## src/rtl/vga_timing_gen_if.sv

```systemverilog
// Raster timing bundle from vga_timing_gen to the pixel fetch / colour datapath.
// frame_cnt is present only when VGA_TIMING_FRAME_CNT_EN is defined.
interface vga_timing_gen_if #(
  parameter int X_W     = 10,
  parameter int Y_W     = 10,
  parameter int FRAME_W = 8
);
  logic           pixel_en;
  logic [X_W-1:0] h_cnt;
  logic [Y_W-1:0] v_cnt;
  logic           hsync;
  logic           vsync;
  logic           display_en;
  logic           line_start;
  logic           frame_start;
`ifdef VGA_TIMING_FRAME_CNT_EN
  logic [FRAME_W-1:0] frame_cnt;

  modport master (
    output pixel_en, h_cnt, v_cnt, hsync, vsync,
    output display_en, line_start, frame_start, frame_cnt
  );

  modport slave (
    input pixel_en, h_cnt, v_cnt, hsync, vsync,
    input display_en, line_start, frame_start, frame_cnt
  );
`else
  modport master (
    output pixel_en, h_cnt, v_cnt, hsync, vsync,
    output display_en, line_start, frame_start
  );

  modport slave (
    input pixel_en, h_cnt, v_cnt, hsync, vsync,
    input display_en, line_start, frame_start
  );
`endif
endinterface

```

## src/rtl/vga_timing_gen.sv

```systemverilog
// Single-clock VGA raster timing generator: clock-enable divider plus h/v counter pair.
// Define VGA_TIMING_FRAME_CNT_EN to add the completed-frame counter (frame_cnt).
module vga_timing_gen #(
  parameter int CLK_DIV    = 2,
  parameter int H_ACTIVE   = 640,
  parameter int H_FP       = 16,
  parameter int H_SYNC     = 96,
  parameter int H_BP       = 48,
  parameter int V_ACTIVE   = 480,
  parameter int V_FP       = 10,
  parameter int V_SYNC     = 2,
  parameter int V_BP       = 33,
  parameter bit H_SYNC_POL = 1'b0,
  parameter bit V_SYNC_POL = 1'b0,
  parameter int X_W        = 10,
  parameter int Y_W        = 10,
  parameter int FRAME_W    = 8
) (
  input  logic              CLK_50,
  input  logic              reset,
  vga_timing_gen_if.master  o_vga
);

  localparam int H_TOTAL  = H_ACTIVE + H_FP + H_SYNC + H_BP;
  localparam int V_TOTAL  = V_ACTIVE + V_FP + V_SYNC + V_BP;
  localparam int HS_START = H_ACTIVE + H_FP;
  localparam int HS_END   = HS_START + H_SYNC;
  localparam int VS_START = V_ACTIVE + V_FP;
  localparam int VS_END   = VS_START + V_SYNC;
  localparam int DIV_W    = (CLK_DIV > 1) ? $clog2(CLK_DIV) : 1;

  localparam logic [DIV_W-1:0] DIV_LAST = DIV_W'(CLK_DIV - 1);
  localparam logic [X_W-1:0]   H_LAST   = X_W'(H_TOTAL - 1);
  localparam logic [Y_W-1:0]   V_LAST   = Y_W'(V_TOTAL - 1);

  // Elaboration-time guards against mode parameters the counters cannot represent.
  if (CLK_DIV < 1) begin : gBadClkDiv
    $error("vga_timing_gen: CLK_DIV must be at least 1");
  end
  if (H_SYNC < 1 || V_SYNC < 1) begin : gBadSync
    $error("vga_timing_gen: sync widths must be at least 1");
  end
  if ((2 ** X_W) < H_TOTAL || (2 ** Y_W) < V_TOTAL) begin : gBadWidth
    $error("vga_timing_gen: X_W/Y_W too narrow for the raster totals");
  end
  if (FRAME_W < 1) begin : gBadFrameW
    $error("vga_timing_gen: FRAME_W must be at least 1");
  end

  logic [DIV_W-1:0] r_divCnt;
  logic             r_pixelEn;
  logic [X_W-1:0]   r_hCnt;
  logic [Y_W-1:0]   r_vCnt;
  logic             r_hsync;
  logic             r_vsync;
  logic             r_displayEn;
  logic             r_lineStart;
  logic             r_frameStart;

  logic [DIV_W-1:0] w_divNext;
  logic             w_pixelEnNext;
  logic [X_W-1:0]   w_hNext;
  logic [Y_W-1:0]   w_vNext;
  logic             w_hInSync;
  logic             w_vInSync;
  logic             w_hsyncNext;
  logic             w_vsyncNext;
  logic             w_displayEnNext;
  logic             w_lineStartNext;
  logic             w_frameStartNext;

  // Decodes use the next counter values so every registered output lines up with h_cnt/v_cnt.
  always_comb begin
    w_divNext     = (r_divCnt == DIV_LAST) ? '0 : r_divCnt + DIV_W'(1);
    w_pixelEnNext = (r_divCnt == DIV_LAST);
    w_hNext       = r_hCnt;
    w_vNext       = r_vCnt;

    if (r_pixelEn) begin
      if (r_hCnt == H_LAST) begin
        w_hNext = '0;
        w_vNext = (r_vCnt == V_LAST) ? '0 : r_vCnt + Y_W'(1);
      end else begin
        w_hNext = r_hCnt + X_W'(1);
      end
    end

    w_hInSync        = (32'(w_hNext) >= HS_START) && (32'(w_hNext) < HS_END);
    w_vInSync        = (32'(w_vNext) >= VS_START) && (32'(w_vNext) < VS_END);
    w_hsyncNext      = w_hInSync ? H_SYNC_POL : ~H_SYNC_POL;
    w_vsyncNext      = w_vInSync ? V_SYNC_POL : ~V_SYNC_POL;
    w_displayEnNext  = (32'(w_hNext) < H_ACTIVE) && (32'(w_vNext) < V_ACTIVE);
    w_lineStartNext  = w_pixelEnNext && (w_hNext == '0);
    w_frameStartNext = w_lineStartNext && (w_vNext == '0);
  end

  always_ff @(posedge CLK_50) begin
    if (reset) begin
      r_divCnt     <= '0;
      r_pixelEn    <= 1'b0;
      r_hCnt       <= '0;
      r_vCnt       <= '0;
      r_hsync      <= ~H_SYNC_POL;
      r_vsync      <= ~V_SYNC_POL;
      r_displayEn  <= 1'b0;
      r_lineStart  <= 1'b0;
      r_frameStart <= 1'b0;
    end else begin
      r_divCnt     <= w_divNext;
      r_pixelEn    <= w_pixelEnNext;
      r_hCnt       <= w_hNext;
      r_vCnt       <= w_vNext;
      r_hsync      <= w_hsyncNext;
      r_vsync      <= w_vsyncNext;
      r_displayEn  <= w_displayEnNext;
      r_lineStart  <= w_lineStartNext;
      r_frameStart <= w_frameStartNext;
    end
  end

  assign o_vga.pixel_en    = r_pixelEn;
  assign o_vga.h_cnt       = r_hCnt;
  assign o_vga.v_cnt       = r_vCnt;
  assign o_vga.hsync       = r_hsync;
  assign o_vga.vsync       = r_vsync;
  assign o_vga.display_en  = r_displayEn;
  assign o_vga.line_start  = r_lineStart;
  assign o_vga.frame_start = r_frameStart;

`ifdef VGA_TIMING_FRAME_CNT_EN
  logic [FRAME_W-1:0] r_frameCnt;

  // Counts on the same edge where both counters return to the origin.
  always_ff @(posedge CLK_50) begin
    if (reset) begin
      r_frameCnt <= '0;
    end else if (r_pixelEn && (r_hCnt == H_LAST) && (r_vCnt == V_LAST)) begin
      r_frameCnt <= r_frameCnt + FRAME_W'(1);
    end
  end

  assign o_vga.frame_cnt = r_frameCnt;
`endif

endmodule
```

## src/flat_wrapper.sv

```systemverilog
// flat-port wrapper written by rule: the top's interface ports become plain ports
module vga_timing_gen_flat 
#(
  parameter int CLK_DIV    = 2,
  parameter int H_ACTIVE   = 640,
  parameter int H_FP       = 16,
  parameter int H_SYNC     = 96,
  parameter int H_BP       = 48,
  parameter int V_ACTIVE   = 480,
  parameter int V_FP       = 10,
  parameter int V_SYNC     = 2,
  parameter int V_BP       = 33,
  parameter bit H_SYNC_POL = 1'b0,
  parameter bit V_SYNC_POL = 1'b0,
  parameter int X_W        = 10,
  parameter int Y_W        = 10,
  parameter int FRAME_W    = 8
)
  (CLK_50, reset, o_vga_pixel_en, o_vga_h_cnt, o_vga_v_cnt, o_vga_hsync, o_vga_vsync, o_vga_display_en, o_vga_line_start, o_vga_frame_start);
  vga_timing_gen_if #(.X_W(X_W), .Y_W(Y_W), .FRAME_W(FRAME_W)) o_vga_i ();
  input  logic CLK_50;
  input  logic reset;
  output wire logic [$bits(o_vga_i.pixel_en)-1:0] o_vga_pixel_en;
  output wire logic [$bits(o_vga_i.h_cnt)-1:0] o_vga_h_cnt;
  output wire logic [$bits(o_vga_i.v_cnt)-1:0] o_vga_v_cnt;
  output wire logic [$bits(o_vga_i.hsync)-1:0] o_vga_hsync;
  output wire logic [$bits(o_vga_i.vsync)-1:0] o_vga_vsync;
  output wire logic [$bits(o_vga_i.display_en)-1:0] o_vga_display_en;
  output wire logic [$bits(o_vga_i.line_start)-1:0] o_vga_line_start;
  output wire logic [$bits(o_vga_i.frame_start)-1:0] o_vga_frame_start;
  assign o_vga_pixel_en = o_vga_i.pixel_en;
  assign o_vga_h_cnt = o_vga_i.h_cnt;
  assign o_vga_v_cnt = o_vga_i.v_cnt;
  assign o_vga_hsync = o_vga_i.hsync;
  assign o_vga_vsync = o_vga_i.vsync;
  assign o_vga_display_en = o_vga_i.display_en;
  assign o_vga_line_start = o_vga_i.line_start;
  assign o_vga_frame_start = o_vga_i.frame_start;
  vga_timing_gen #(.CLK_DIV(CLK_DIV), .H_ACTIVE(H_ACTIVE), .H_FP(H_FP), .H_SYNC(H_SYNC), .H_BP(H_BP), .V_ACTIVE(V_ACTIVE), .V_FP(V_FP), .V_SYNC(V_SYNC), .V_BP(V_BP), .H_SYNC_POL(H_SYNC_POL), .V_SYNC_POL(V_SYNC_POL), .X_W(X_W), .Y_W(Y_W), .FRAME_W(FRAME_W)) u_core (.CLK_50(CLK_50), .reset(reset), .o_vga(o_vga_i));
endmodule
```

## config.mk

```make
export PLATFORM = ihp-sg13g2
export DESIGN_NAME = vga_timing_gen_flat
export DESIGN_NICKNAME = d
export VERILOG_FILES = /design/src/rtl/vga_timing_gen_if.sv /design/src/rtl/vga_timing_gen.sv /design/src/flat_wrapper.sv
export SDC_FILE = /design/constraint.sdc
export NUM_CORES = 1
export LEC_CHECK = 0
export BUFFER_PORTS_ARGS = -buffer_cell sg13g2_buf_2
export CAP_MARGIN = 20
export CORE_UTILIZATION = 35
export DETAILED_ROUTE_END_ITERATION = 7
export HOLD_SLACK_MARGIN = 0.08
export PLACE_DENSITY = 0.57
export SETUP_SLACK_MARGIN = 0.05
export SLEW_MARGIN = 20
export SYNTH_ARGS = -nofsm -noshare
export SYNTH_HDL_FRONTEND = slang
export SYNTH_SLANG_ARGS = --single-unit
```

## constraint.sdc

```tcl
create_clock -name CLK_50 -period 1.9 [get_ports CLK_50]
set_input_delay 0.095 -clock CLK_50 [delete_from_list [all_inputs] [get_ports CLK_50]]
set_output_delay 0.095 -clock CLK_50 [all_outputs]
set_load 0.05 [all_outputs]
```

==> impl_metrics.py, run 1 <==
metrics = {
    "cts": {
        "clock_path_buffers": 2,
        "htree_num_levels": 2,
        "cts_buffers": 5,
        "postCtsSetupBuffers": 0,
        "cts_tree": "done",
        "cts-hold-fix-buffers": 1,
        "root_buffer": "buf_4",
        "cts_resized": 0,
        "clk_pin_slew_ns": 0.05,
        "clkSinkCount": 27,
        "clk_latency_ns": 0.20,
    },
    "cells_and_area": {
        "multi_input_area_um2": 1290,
        "ff_latch_area_um2": 1323,
        "antenna_cells": 0,
        "areaGrowthSynthToFinish_pct": 17.23,
        "fillers": 505,
        "drive_gt1_frac": 0.1711,
        "final_util": 0.4227,
        "fin_nets": 231,
    },
    "die": {
        "die-area_um2": 15360,
        "fp.dieH_um": 123.9,
        "fp-row-count": 23,
        "core_area_um2": 7679,
        "ioPinCount": 28,
        "start_util": 0.3606,
        "die_x_um": 123.9,
        "tap_cells": 0,
    },
    "timing": {
        "slew-limit-headroom": 0.8753,
        "hold_violations": 0,
        "setup_viol": 0,
        "worst_slew_pin_slew_ns": 0.3126,
        "grt_setup_unrepaired": "false",
        "min_period_ns": 1.608,
        "min_period_over_period": 0.8462,
        "tns_ns": 0,
        "skew_ns": 0.005632,
        "drv_slew": 0,
        "max_freq_mhz": 622.0,
        "drv_fanout": 0,
    },
    "synth": {
        "post-synth-top-area-fraction": 0.4777,
        "ys_types": 29,
        "netlist_area_um2": 2769,
        "synthTopCellsByCount": "dfrbpq_1 (27), nor2_1 (18), nand2_1 (16)",
        "syn_inst": 167,
        "synth_most_common_cell": "dfrbpq_1",
        "synth_warnings": 1,
        "synthTopCellsByArea": "dfrbpq_1 (48%), nor2_1 (4.7%), xor2_1 (4.7%), nand2_1 (4.2%), nand4_1 (3.9%)",
        "avgSynthCellArea_um2": 16.58,
        "synth_ff_type": "dfrbpq_1",
        "ys_ff_latch": 27,
        "ys_seq_area_frac": 0.4777,
        "synth_top_cell_by_area": "dfrbpq_1",
    },
    "detailed_routing": {
        "totalWireLength_mm": 4.934,
        "first_pass_iters": 4,
        "drc_errors": 0,
        "drt-initial-drc-count": 66,
        "vias_per_cell": 5.684,
        "ant_nets": 0,
        "wire_per_inst_um": 21.64,
        "vias": 1296,
    },
    "global_route": {
        "grt_pass1_vias": 1386,
        "top_usage_layer": "Metal2",
        "overflow": 0,
        "grt.metal4_usage": 0,
        "grt_first_pass_wirelength_mm": 8.236,
        "metal3_usage": 0.07479,
        "grt_antenna_before_repair": 0,
        "globalRoutemetal2Util": 0.1196,
        "grt_usage": 0.04718,
        "grt_max_degree": 9,
    },
    "setup_path": {
        "crit_path_start_kind": "flop",
        "crit_buf_inv": 1,
        "crit_chain": "and4_1, and3_1, buf_1, nand4_1, nand4_1, and4_1, and4_1",
        "cpMostUsedCell": "and4_1",
        "cp_max_fo": 8,
        "slowest_delay_ns": 0.29,
        "critical_path_class": "reg2reg",
        "endpoint_kind": "flop",
        "cp_slowest_cell": "and4_1",
        "worstPathRequired_ns": 1.98,
        "crit_family": "simple AND/OR/NAND/NOR gates",
        "worstPathArrival_ns": 1.68,
    },
    "job": {
        "drv_cap": 0,
    },
    "placed_design": {
        "hpwl_mm": 3.911,
        "io_buffers": 27,
        "place.gp.congestion": 0.4651,
    },
    "status": {
        "status": "finished, final reports clean",
    },
    "pwr": {
        "powerDensity_nw_per_um2": 316.9,
        "peakVddDrop_mv": 2.751,
        "p_leak_nw": 281.4,
        "total_power_mw": 1.029,
    },
    "hold_path": {
        "min_path_type": "reg2reg",
    },
}
-- kinds of logic (layout without fill, tap and decap cells) --
| family | count (synthesis) | count (layout) | share of synthesized area |
|---|---|---|---|
| other cells | 1 | 27 | 0.002621 |
| compound gates | 17 | 17 | 0.05959 |
| flops | 27 | 27 | 0.4777 |
| xor+xnor | 15 | 15 | 0.07864 |
| simple gates | 93 | 93 | 0.3277 |
| buf+inv | 14 | 49 | 0.05374 |
-- power by group --
group          total, mW  internal [mW]  switching (mW)
clock              0.221         0.0991           0.122
sequential         0.771          0.768         0.00364
combinational     0.0364         0.0106          0.0258
-- sequential cells by signal (all words and copies together) (netlist names) --
signal	cells
u_core.o_vga.line_start	1
u_core.o_vga.hsync	1
u_core.o_vga.v_cnt	10
u_core.o_vga.h_cnt	10
u_core.o_vga.display_en	1
u_core.r_divCnt	1
u_core.o_vga.pixel_en	1
u_core.o_vga.vsync	1
u_core.o_vga.frame_start	1
-- layout by cell type, fill, tap and decap left out --
| master | instances |
|---|---|
| and3_1 | 7 |
| nor2_1 | 18 |
| nor2_2 | 1 |
| dlygate4sd3_1 | 1 |
| nor4_2 | 2 |
| tiehi | 27 |
| a22oi_1 | 3 |
| xnor2_1 | 6 |
| o21ai_1 | 5 |
| nor3_1 | 4 |
| or2_2 | 3 |
| buf_2 | 27 |
| dfrbpq_1 | 27 |
| nor4_1 | 2 |
| nand4_1 | 10 |
| and2_1 | 7 |
| or3_2 | 1 |
| inv_1 | 7 |
| a21oi_1 | 8 |
| a221oi_1 | 1 |
| nand3_1 | 9 |
| nand2b_1 | 1 |
| xor2_1 | 9 |
| nor2b_1 | 4 |
| buf_4 | 5 |
| nand3b_1 | 2 |
| nand2_1 | 16 |
| buf_1 | 9 |
| and4_1 | 6 |
-- area by class of cell --
cell class,count,share of cell area
clock buffers,5,0.02236
clock inverters,1,0.001677
inverters,6,0.01006
multi-input cells,125,0.3974
flip-flops and latches,27,0.4075
tie cells,27,0.06037
repair buffers,37,0.1006
-- per-stage QoR --
| stage | instance area, um^2 | setup WS [ns] | hold WS (ns) | std cells |
|---|---|---|---|---|
| CTS | 3246 | 0.2866 | 0.2576 | 228 |
| global placement | 3152 | 0.3518 | 0.2407 | 221 |
| global route | 3246 | 0.1386 | 0.2680 | 228 |
| detailed placement | 3152 | 0.3031 | 0.2426 | 221 |
| finish | 3246 | 0.2923 | 0.2531 | 228 |
| floorplan | 2957 | 0.3467 | 0.2294 | 193 |
-- final timing paths --
| kind | slack (ns) | endpoint | from | depth (start not counted) |
|---|---|---|---|---|
| max reg2reg | 0.29 | u_core.o_vga.frame_start$_SDFF_PP0_ | u_core.o_vga.pixel_en$_SDFF_PP0_ | 7 |
| min reg2reg | 0.25 | u_core.r_divCnt$_SDFF_PP0_ | u_core.r_divCnt$_SDFF_PP0_ | 1 |
| max | 0.29 | u_core.o_vga.frame_start$_SDFF_PP0_ | u_core.o_vga.pixel_en$_SDFF_PP0_ | 7 |
| min | 0.25 | u_core.r_divCnt$_SDFF_PP0_ | u_core.r_divCnt$_SDFF_PP0_ | 1 |
-- metal layers --
layer	part of all wire	routed length, um
Metal2	0.54	2649
Metal3	0.45	2216
Metal5	0.00020	1
Metal4	0.014	67
No activity file was read; power rests on OpenSTA's default activity.
==> inputs of run 2 (changes only) <==
--- a/config.mk
+++ b/config.mk
@@ -10,7 +10,7 @@
 export CORE_UTILIZATION = 35
 export DETAILED_ROUTE_END_ITERATION = 7
 export HOLD_SLACK_MARGIN = 0.08
-export PLACE_DENSITY = 0.57
+export PLACE_DENSITY = 0.59
 export SETUP_SLACK_MARGIN = 0.05
 export SLEW_MARGIN = 20
 export SYNTH_ARGS = -nofsm -noshare
==> constraint.sdc (replaced) <==
create_clock -name CLK_50 -period 1.35 [get_ports CLK_50]
set_input_delay 0.0675 -clock CLK_50 [delete_from_list [all_inputs] [get_ports CLK_50]]
set_output_delay 0.0675 -clock CLK_50 [all_outputs]
set_load 0.05 [all_outputs]
==> impl_metrics.py, run 2 (synthesized netlist as in run 1, its figures left out) <==
metrics = {
    "setup_path": {
        "worstPathArrival_ns": 1.36,
        "endpoint_kind": "flop",
        "slowest_delay_ns": 0.19,
        "cpMostUsedCell": "and4_1",
        "r2r.worst_path.cells": 7,
        "crit_family": "simple AND/OR/NAND/NOR gates",
        "crit_buf_inv": 1,
        "crit_chain": "and4_1, and3_2, buf_2, nand4_1, nand4_1, and4_1, and4_1",
        "crit_cells": 7,
        "cp_max_fo": 5,
        "crit_path_start_kind": "flop",
        "critical_path_class": "reg2reg",
        "worstPathRequired_ns": 1.43,
        "cp_slowest_cell": "dfrbpq_2",
    },
    "die": {
        "die_x_um": 123.9,
        "ioPinCount": 28,
        "tap_cells": 0,
        "fp-row-count": 23,
        "fp.dieH_um": 123.9,
        "die-area_um2": 15360,
        "core_area_um2": 7679,
        "start_util": 0.3606,
    },
    "detailed_routing": {
        "wire_per_inst_um": 19.40,
        "totalWireLength_mm": 5.063,
        "drc_errors": 0,
        "drt-initial-drc-count": 52,
        "first_pass_iters": 4,
        "vias": 1373,
        "ant_nets": 0,
        "vias_per_cell": 5.261,
    },
    "pwr": {
        "sw_frac_of_total": 0.1432,
        "power_frac_clock": 0.221,
        "p_leak_nw": 271.0,
        "p_int_mw": 1.255,
        "peakVddDrop_mv": 4.235,
        "p_seq_frac": 0.741,
        "p_comb_frac": 0.039,
        "powerDensity_nw_per_um2": 413.4,
        "p_sw_mw": 0.2097,
    },
    "timing": {
        "hold_violations": 0,
        "min_period_over_period": 0.9480,
        "skew_ns": 0.005012,
        "slew-limit-headroom": 0.9182,
        "timing.hold.ws_ns": 0.2508,
        "max_freq_mhz": 781.4,
        "drv_fanout": 0,
        "worst_slew_pin_slew_ns": 0.2050,
        "grt_setup_unrepaired": "true",
        "drv_slew": 0,
        "finalWorstSetupSlack_ns": 0.07022,
        "min_period_ns": 1.280,
        "setup_viol": 0,
    },
    "placed_design": {
        "hpwl_mm": 3.965,
        "place.gp.congestion": 0.4724,
        "placed_cell_area_um2": 3264,
        "dp_cells": 234,
        "post-place-ws_ns": 0.04974,
        "io_buffers": 27,
    },
    "cells_and_area": {
        "antenna_cells": 0,
        "areaGrowthSynthToFinish_pct": 27.98,
        "mostFrequentLayoutCells": "buf_1 (37), buf_2 (30), tiehi (27), dfrbpq_1 (20), nor2_1 (17)",
        "final_common_cell": "buf_1",
        "instances_no_fill": 261,
        "finalInstanceArea_um2": 3544,
        "drive_gt1_frac": 0.2146,
        "fin_nets": 262,
        "final_util": 0.4615,
    },
    "global_route": {
        "grt_pass1_vias": 1399,
        "grt_max_degree": 9,
        "overflow": 0,
        "grt_usage": 0.04594,
        "grt_antenna_before_repair": 0,
        "grt_first_pass_wirelength_mm": 7.977,
    },
    "cts": {
        "clkSinkCount": 27,
        "clk_pin_slew_ns": 0.05,
        "cts_tree": "done",
        "root_buffer": "buf_4",
        "cts_buffers": 5,
        "htree_num_levels": 2,
        "clk_latency_ns": 0.20,
        "clock_path_buffers": 2,
    },
    "job": {
        "drv_cap": 0,
    },
    "status": {
        "status": "finished, final reports clean",
    },
    "hold_path": {
        "holdPathStages": 1,
        "min_path_type": "reg2reg",
    },
}
run 2: cell type report:
| type | instances | area, um^2 |
|---|---|---|
| clock inverters | 1 | 5.443 |
| inverters | 6 | 32.66 |
| multi-input cells | 125 | 1306 |
| fillers | 476 | 4135 |
| tie cells | 27 | 196.0 |
| clock buffers | 7 | 87.09 |
| repair buffers | 68 | 580.6 |
| flip-flops and latches | 27 | 1335 |
run 2: final timing paths:
check                                                       from                             endpoint  slack, ns
worst max-delay path            u_core.o_vga.h_cnt[1]$_SDFF_PP0_  u_core.o_vga.frame_start$_SDFF_PP0_       0.07
worst min register to register        u_core.r_divCnt$_SDFF_PP0_           u_core.r_divCnt$_SDFF_PP0_       0.25
worst min-delay path                  u_core.r_divCnt$_SDFF_PP0_           u_core.r_divCnt$_SDFF_PP0_       0.25
worst max register to register  u_core.o_vga.h_cnt[1]$_SDFF_PP0_  u_core.o_vga.frame_start$_SDFF_PP0_       0.07
run 2: metal layers:
layer	GRT usage	vias to the layer above	wire length [um]
Metal1	-	762	-
Metal3	0.07479	12	2252
Metal2	0.1138	599	2768
Metal5	0	-	0
Metal4	0	0	42
run 2: power groups by stage:
stage	clock, mW	combinational (mW)	sequential [mW]
after floorplan	0	0.0217	1.12
after global placement	0	0.0545	1.10
after detailed placement	0	0.0545	1.10
after CTS	0.338	0.0563	1.08
after global routing	0.367	0.0632	1.08
final	0.323	0.0567	1.09
run 2: repair_timing:
| action | CTS | global route |
|---|---|---|
| hold buffers | 1 | 0 |
| endpoints found under the setup margin | 2 | 6 |
| setup buffers | 3 | 15 |
| hold endpoints to repair | 4 | 0 |
| gates resized for setup | 1 | 8 |
| pin swaps | 2 | 12 |
run 2: stage by stage:
| stage | setup TNS (ns) | power (mW) |
|---|---|---|
| after global routing | -0.03791 | 1.514 |
| final | 0 | 1.465 |
| after floorplan | -0.1528 | 1.139 |
| after CTS | 0 | 1.479 |
| after detailed placement | 0 | 1.155 |
| after global placement | 0 | 1.155 |
==> inputs of run 3 (changes only) <==
--- a/config.mk
+++ b/config.mk
@@ -5,12 +5,12 @@
 export SDC_FILE = /design/constraint.sdc
 export NUM_CORES = 1
 export LEC_CHECK = 0
-export BUFFER_PORTS_ARGS = -buffer_cell sg13g2_buf_2
 export CAP_MARGIN = 20
 export CORE_UTILIZATION = 35
 export DETAILED_ROUTE_END_ITERATION = 7
+export DONT_BUFFER_PORTS = 1
 export HOLD_SLACK_MARGIN = 0.08
-export PLACE_DENSITY = 0.59
+export PLACE_DENSITY = 0.55
 export SETUP_SLACK_MARGIN = 0.05
 export SLEW_MARGIN = 20
 export SYNTH_ARGS = -nofsm -noshare
==> impl_metrics.py, run 3 (synthesized netlist as in run 1, its figures left out) <==
metrics = {
    "cells_and_area": {
        "mostFrequentLayoutCells": "buf_1 (42), tiehi (27), dfrbpq_1 (21), nor2_1 (18), nand2_1 (14)",
        "fin_nets": 243,
        "fillers": 485,
        "finalInstanceArea_um2": 3375,
        "final_util": 0.4395,
        "antenna_cells": 0,
        "final_common_cell": "buf_1",
        "areaGrowthSynthToFinish_pct": 21.89,
        "drive_gt1_frac": 0.1322,
    },
    "pwr": {
        "peakVddDrop_mv": 6.090,
        "p_leak_nw": 278.4,
        "p_seq_frac": 0.746,
        "p_int_mw": 1.250,
        "powerDensity_nw_per_um2": 434.6,
        "p_comb_frac": 0.029,
        "power_frac_clock": 0.226,
        "total_power_mw": 1.467,
        "sw_frac_of_total": 0.1477,
        "p_sw_mw": 0.2166,
    },
    "setup_path": {
        "cp_slowest_cell": "and4_2",
        "crit_chain": "and4_2, buf_2, nand4_1, xor2_1, or2_2, and4_1, and4_1",
        "cp_max_fo": 4,
        "worstPathRequired_ns": 1.43,
        "worstPathArrival_ns": 1.43,
        "r2r_start": "u_core.o_vga.h_cnt[0]$_SDFF_PP0_",
        "cpMostUsedCell": "and4_1",
        "critical_path_class": "reg2reg",
        "slowest_delay_ns": 0.21,
        "crit_path_start_kind": "flop",
        "endpoint_kind": "flop",
        "startpoint": "u_core.o_vga.h_cnt[0]$_SDFF_PP0_",
    },
    "detailed_routing": {
        "wire_per_inst_um": 22.24,
        "vias_per_cell": 5.760,
        "ant_nets": 0,
        "drt-initial-drc-count": 109,
        "totalWireLength_mm": 5.381,
        "first_pass_iters": 4,
        "drc_errors": 0,
        "vias": 1394,
    },
    "die": {
        "fp-row-count": 23,
        "fp.dieH_um": 123.9,
        "tap_cells": 0,
        "die_x_um": 123.9,
        "core_area_um2": 7679,
        "ioPinCount": 28,
        "start_util": 0.3606,
        "die-area_um2": 15360,
    },
    "cts": {
        "cts_tree": "done",
        "root_buffer": "buf_4",
        "clk_pin_slew_ns": 0.05,
        "clk_latency_ns": 0.20,
        "clock_path_buffers": 2,
        "htree_num_levels": 2,
        "cts_buffers": 5,
        "clkSinkCount": 27,
    },
    "timing": {
        "hold_violations": 0,
        "max_freq_mhz": 739.4,
        "slew-limit-headroom": 0.8642,
        "min_period_ns": 1.353,
        "worst_slew_pin_slew_ns": 0.3406,
        "skew_ns": 0.006800,
        "drv_slew": 0,
        "min_period_over_period": 1.002,
        "setup_viol": 1,
        "drv_fanout": 0,
        "grt_setup_unrepaired": "true",
        "finalWorstSetupSlack_ns": -0.002516,
    },
    "global_route": {
        "grt_max_degree": 19,
        "overflow": 0,
        "grt_pass1_vias": 1359,
        "grt_antenna_before_repair": 0,
        "grt_usage": 0.04856,
        "grt_first_pass_wirelength_mm": 8.337,
    },
    "placed_design": {
        "placed_cell_area_um2": 3133,
        "hpwl_mm": 4.053,
        "place.gp.congestion": 0.5038,
        "io_buffers": 0,
    },
    "hold_path": {
        "hp-start": "u_core.r_divCnt$_SDFF_PP0_",
        "min_path_type": "reg2reg",
    },
    "status": {
        "violations": "setup timing",
        "status": "complete, but fails checks",
    },
    "job": {
        "drv_cap": 0,
    },
}
==> run 3: area by class of cell <==
| type | instances | area [um^2] | area share |
|---|---|---|---|
| repair buffers | 49 | 413.7 | 0.1226 |
| tie cells | 27 | 196.0 | 0.05806 |
| clock inverters | 1 | 5.443 | 0.001613 |
| flip-flops and latches | 27 | 1334 | 0.3952 |
| clock buffers | 7 | 87.09 | 0.02581 |
| inverters | 6 | 32.66 | 0.009677 |
| multi-input cells | 125 | 1306 | 0.3871 |
==> run 3: repair_timing <==
item | in CTS | in global routing
setup endpoints to repair | 6 | 9
pin swaps | 3 | 13
gates resized for setup | 6 | 7
hold endpoints to repair | 24 | 0
setup buffers | 4 | 5
hold buffers | 1 | 0
==> run 3: worst max-delay path, delay by kind of cell (launching register included) <==
family	cells	cell delay (ns)
and+or+nand+nor	5	0.81
DFF	1	0.20
buffers and inverters	1	0.10
xor gates and xnor gates	1	0.14
==> run 3: power by group through the flow <==
stage / sequential [mW] / clock (mW) / combinational, mW
2_1_floorplan: 1.12 / 0 / 0.0217
5_1_grt: 1.09 / 0.379 / 0.0487
6_report: 1.09 / 0.331 / 0.0420
4_1_cts: 1.09 / 0.342 / 0.0391
3_5_place_dp: 1.11 / 0 / 0.0327
3_3_place_gp: 1.11 / 0 / 0.0323
==> run 3: path summary, 6_finish.rpt <==
path	to	slack [ns]	cells past startpoint
setup / recovery	u_core.o_vga.frame_start$_SDFF_PP0_	-0.003	7
setup reg to reg	u_core.o_vga.frame_start$_SDFF_PP0_	-0.003	7
hold reg to reg	u_core.r_divCnt$_SDFF_PP0_	0.25	1
hold / removal	u_core.r_divCnt$_SDFF_PP0_	0.25	1
==> run 3: metal layers <==
metal | wire length [um] | track usage
Metal4 | 203 | 0.002142
Metal5 | 0 | 0
Metal2 | 2802 | 0.1215
Metal3 | 2375 | 0.07662
==> run 3: per-stage QoR <==
step / hold WS [ns] / setup slack, ns / TNS, ns / cells
4_1_cts: 0.2546 / 0.02681 / 0 / 234
2_1_floorplan: 0.2294 / -0.05222 / -0.1528 / 193
6_report: 0.2510 / -0.002516 / -0.002516 / 242
3_3_place_gp: 0.1287 / 0.02032 / 0 / 221
3_5_place_dp: 0.1260 / 0.02484 / 0 / 221
5_1_grt: 0.2648 / -0.04398 / -0.1271 / 242
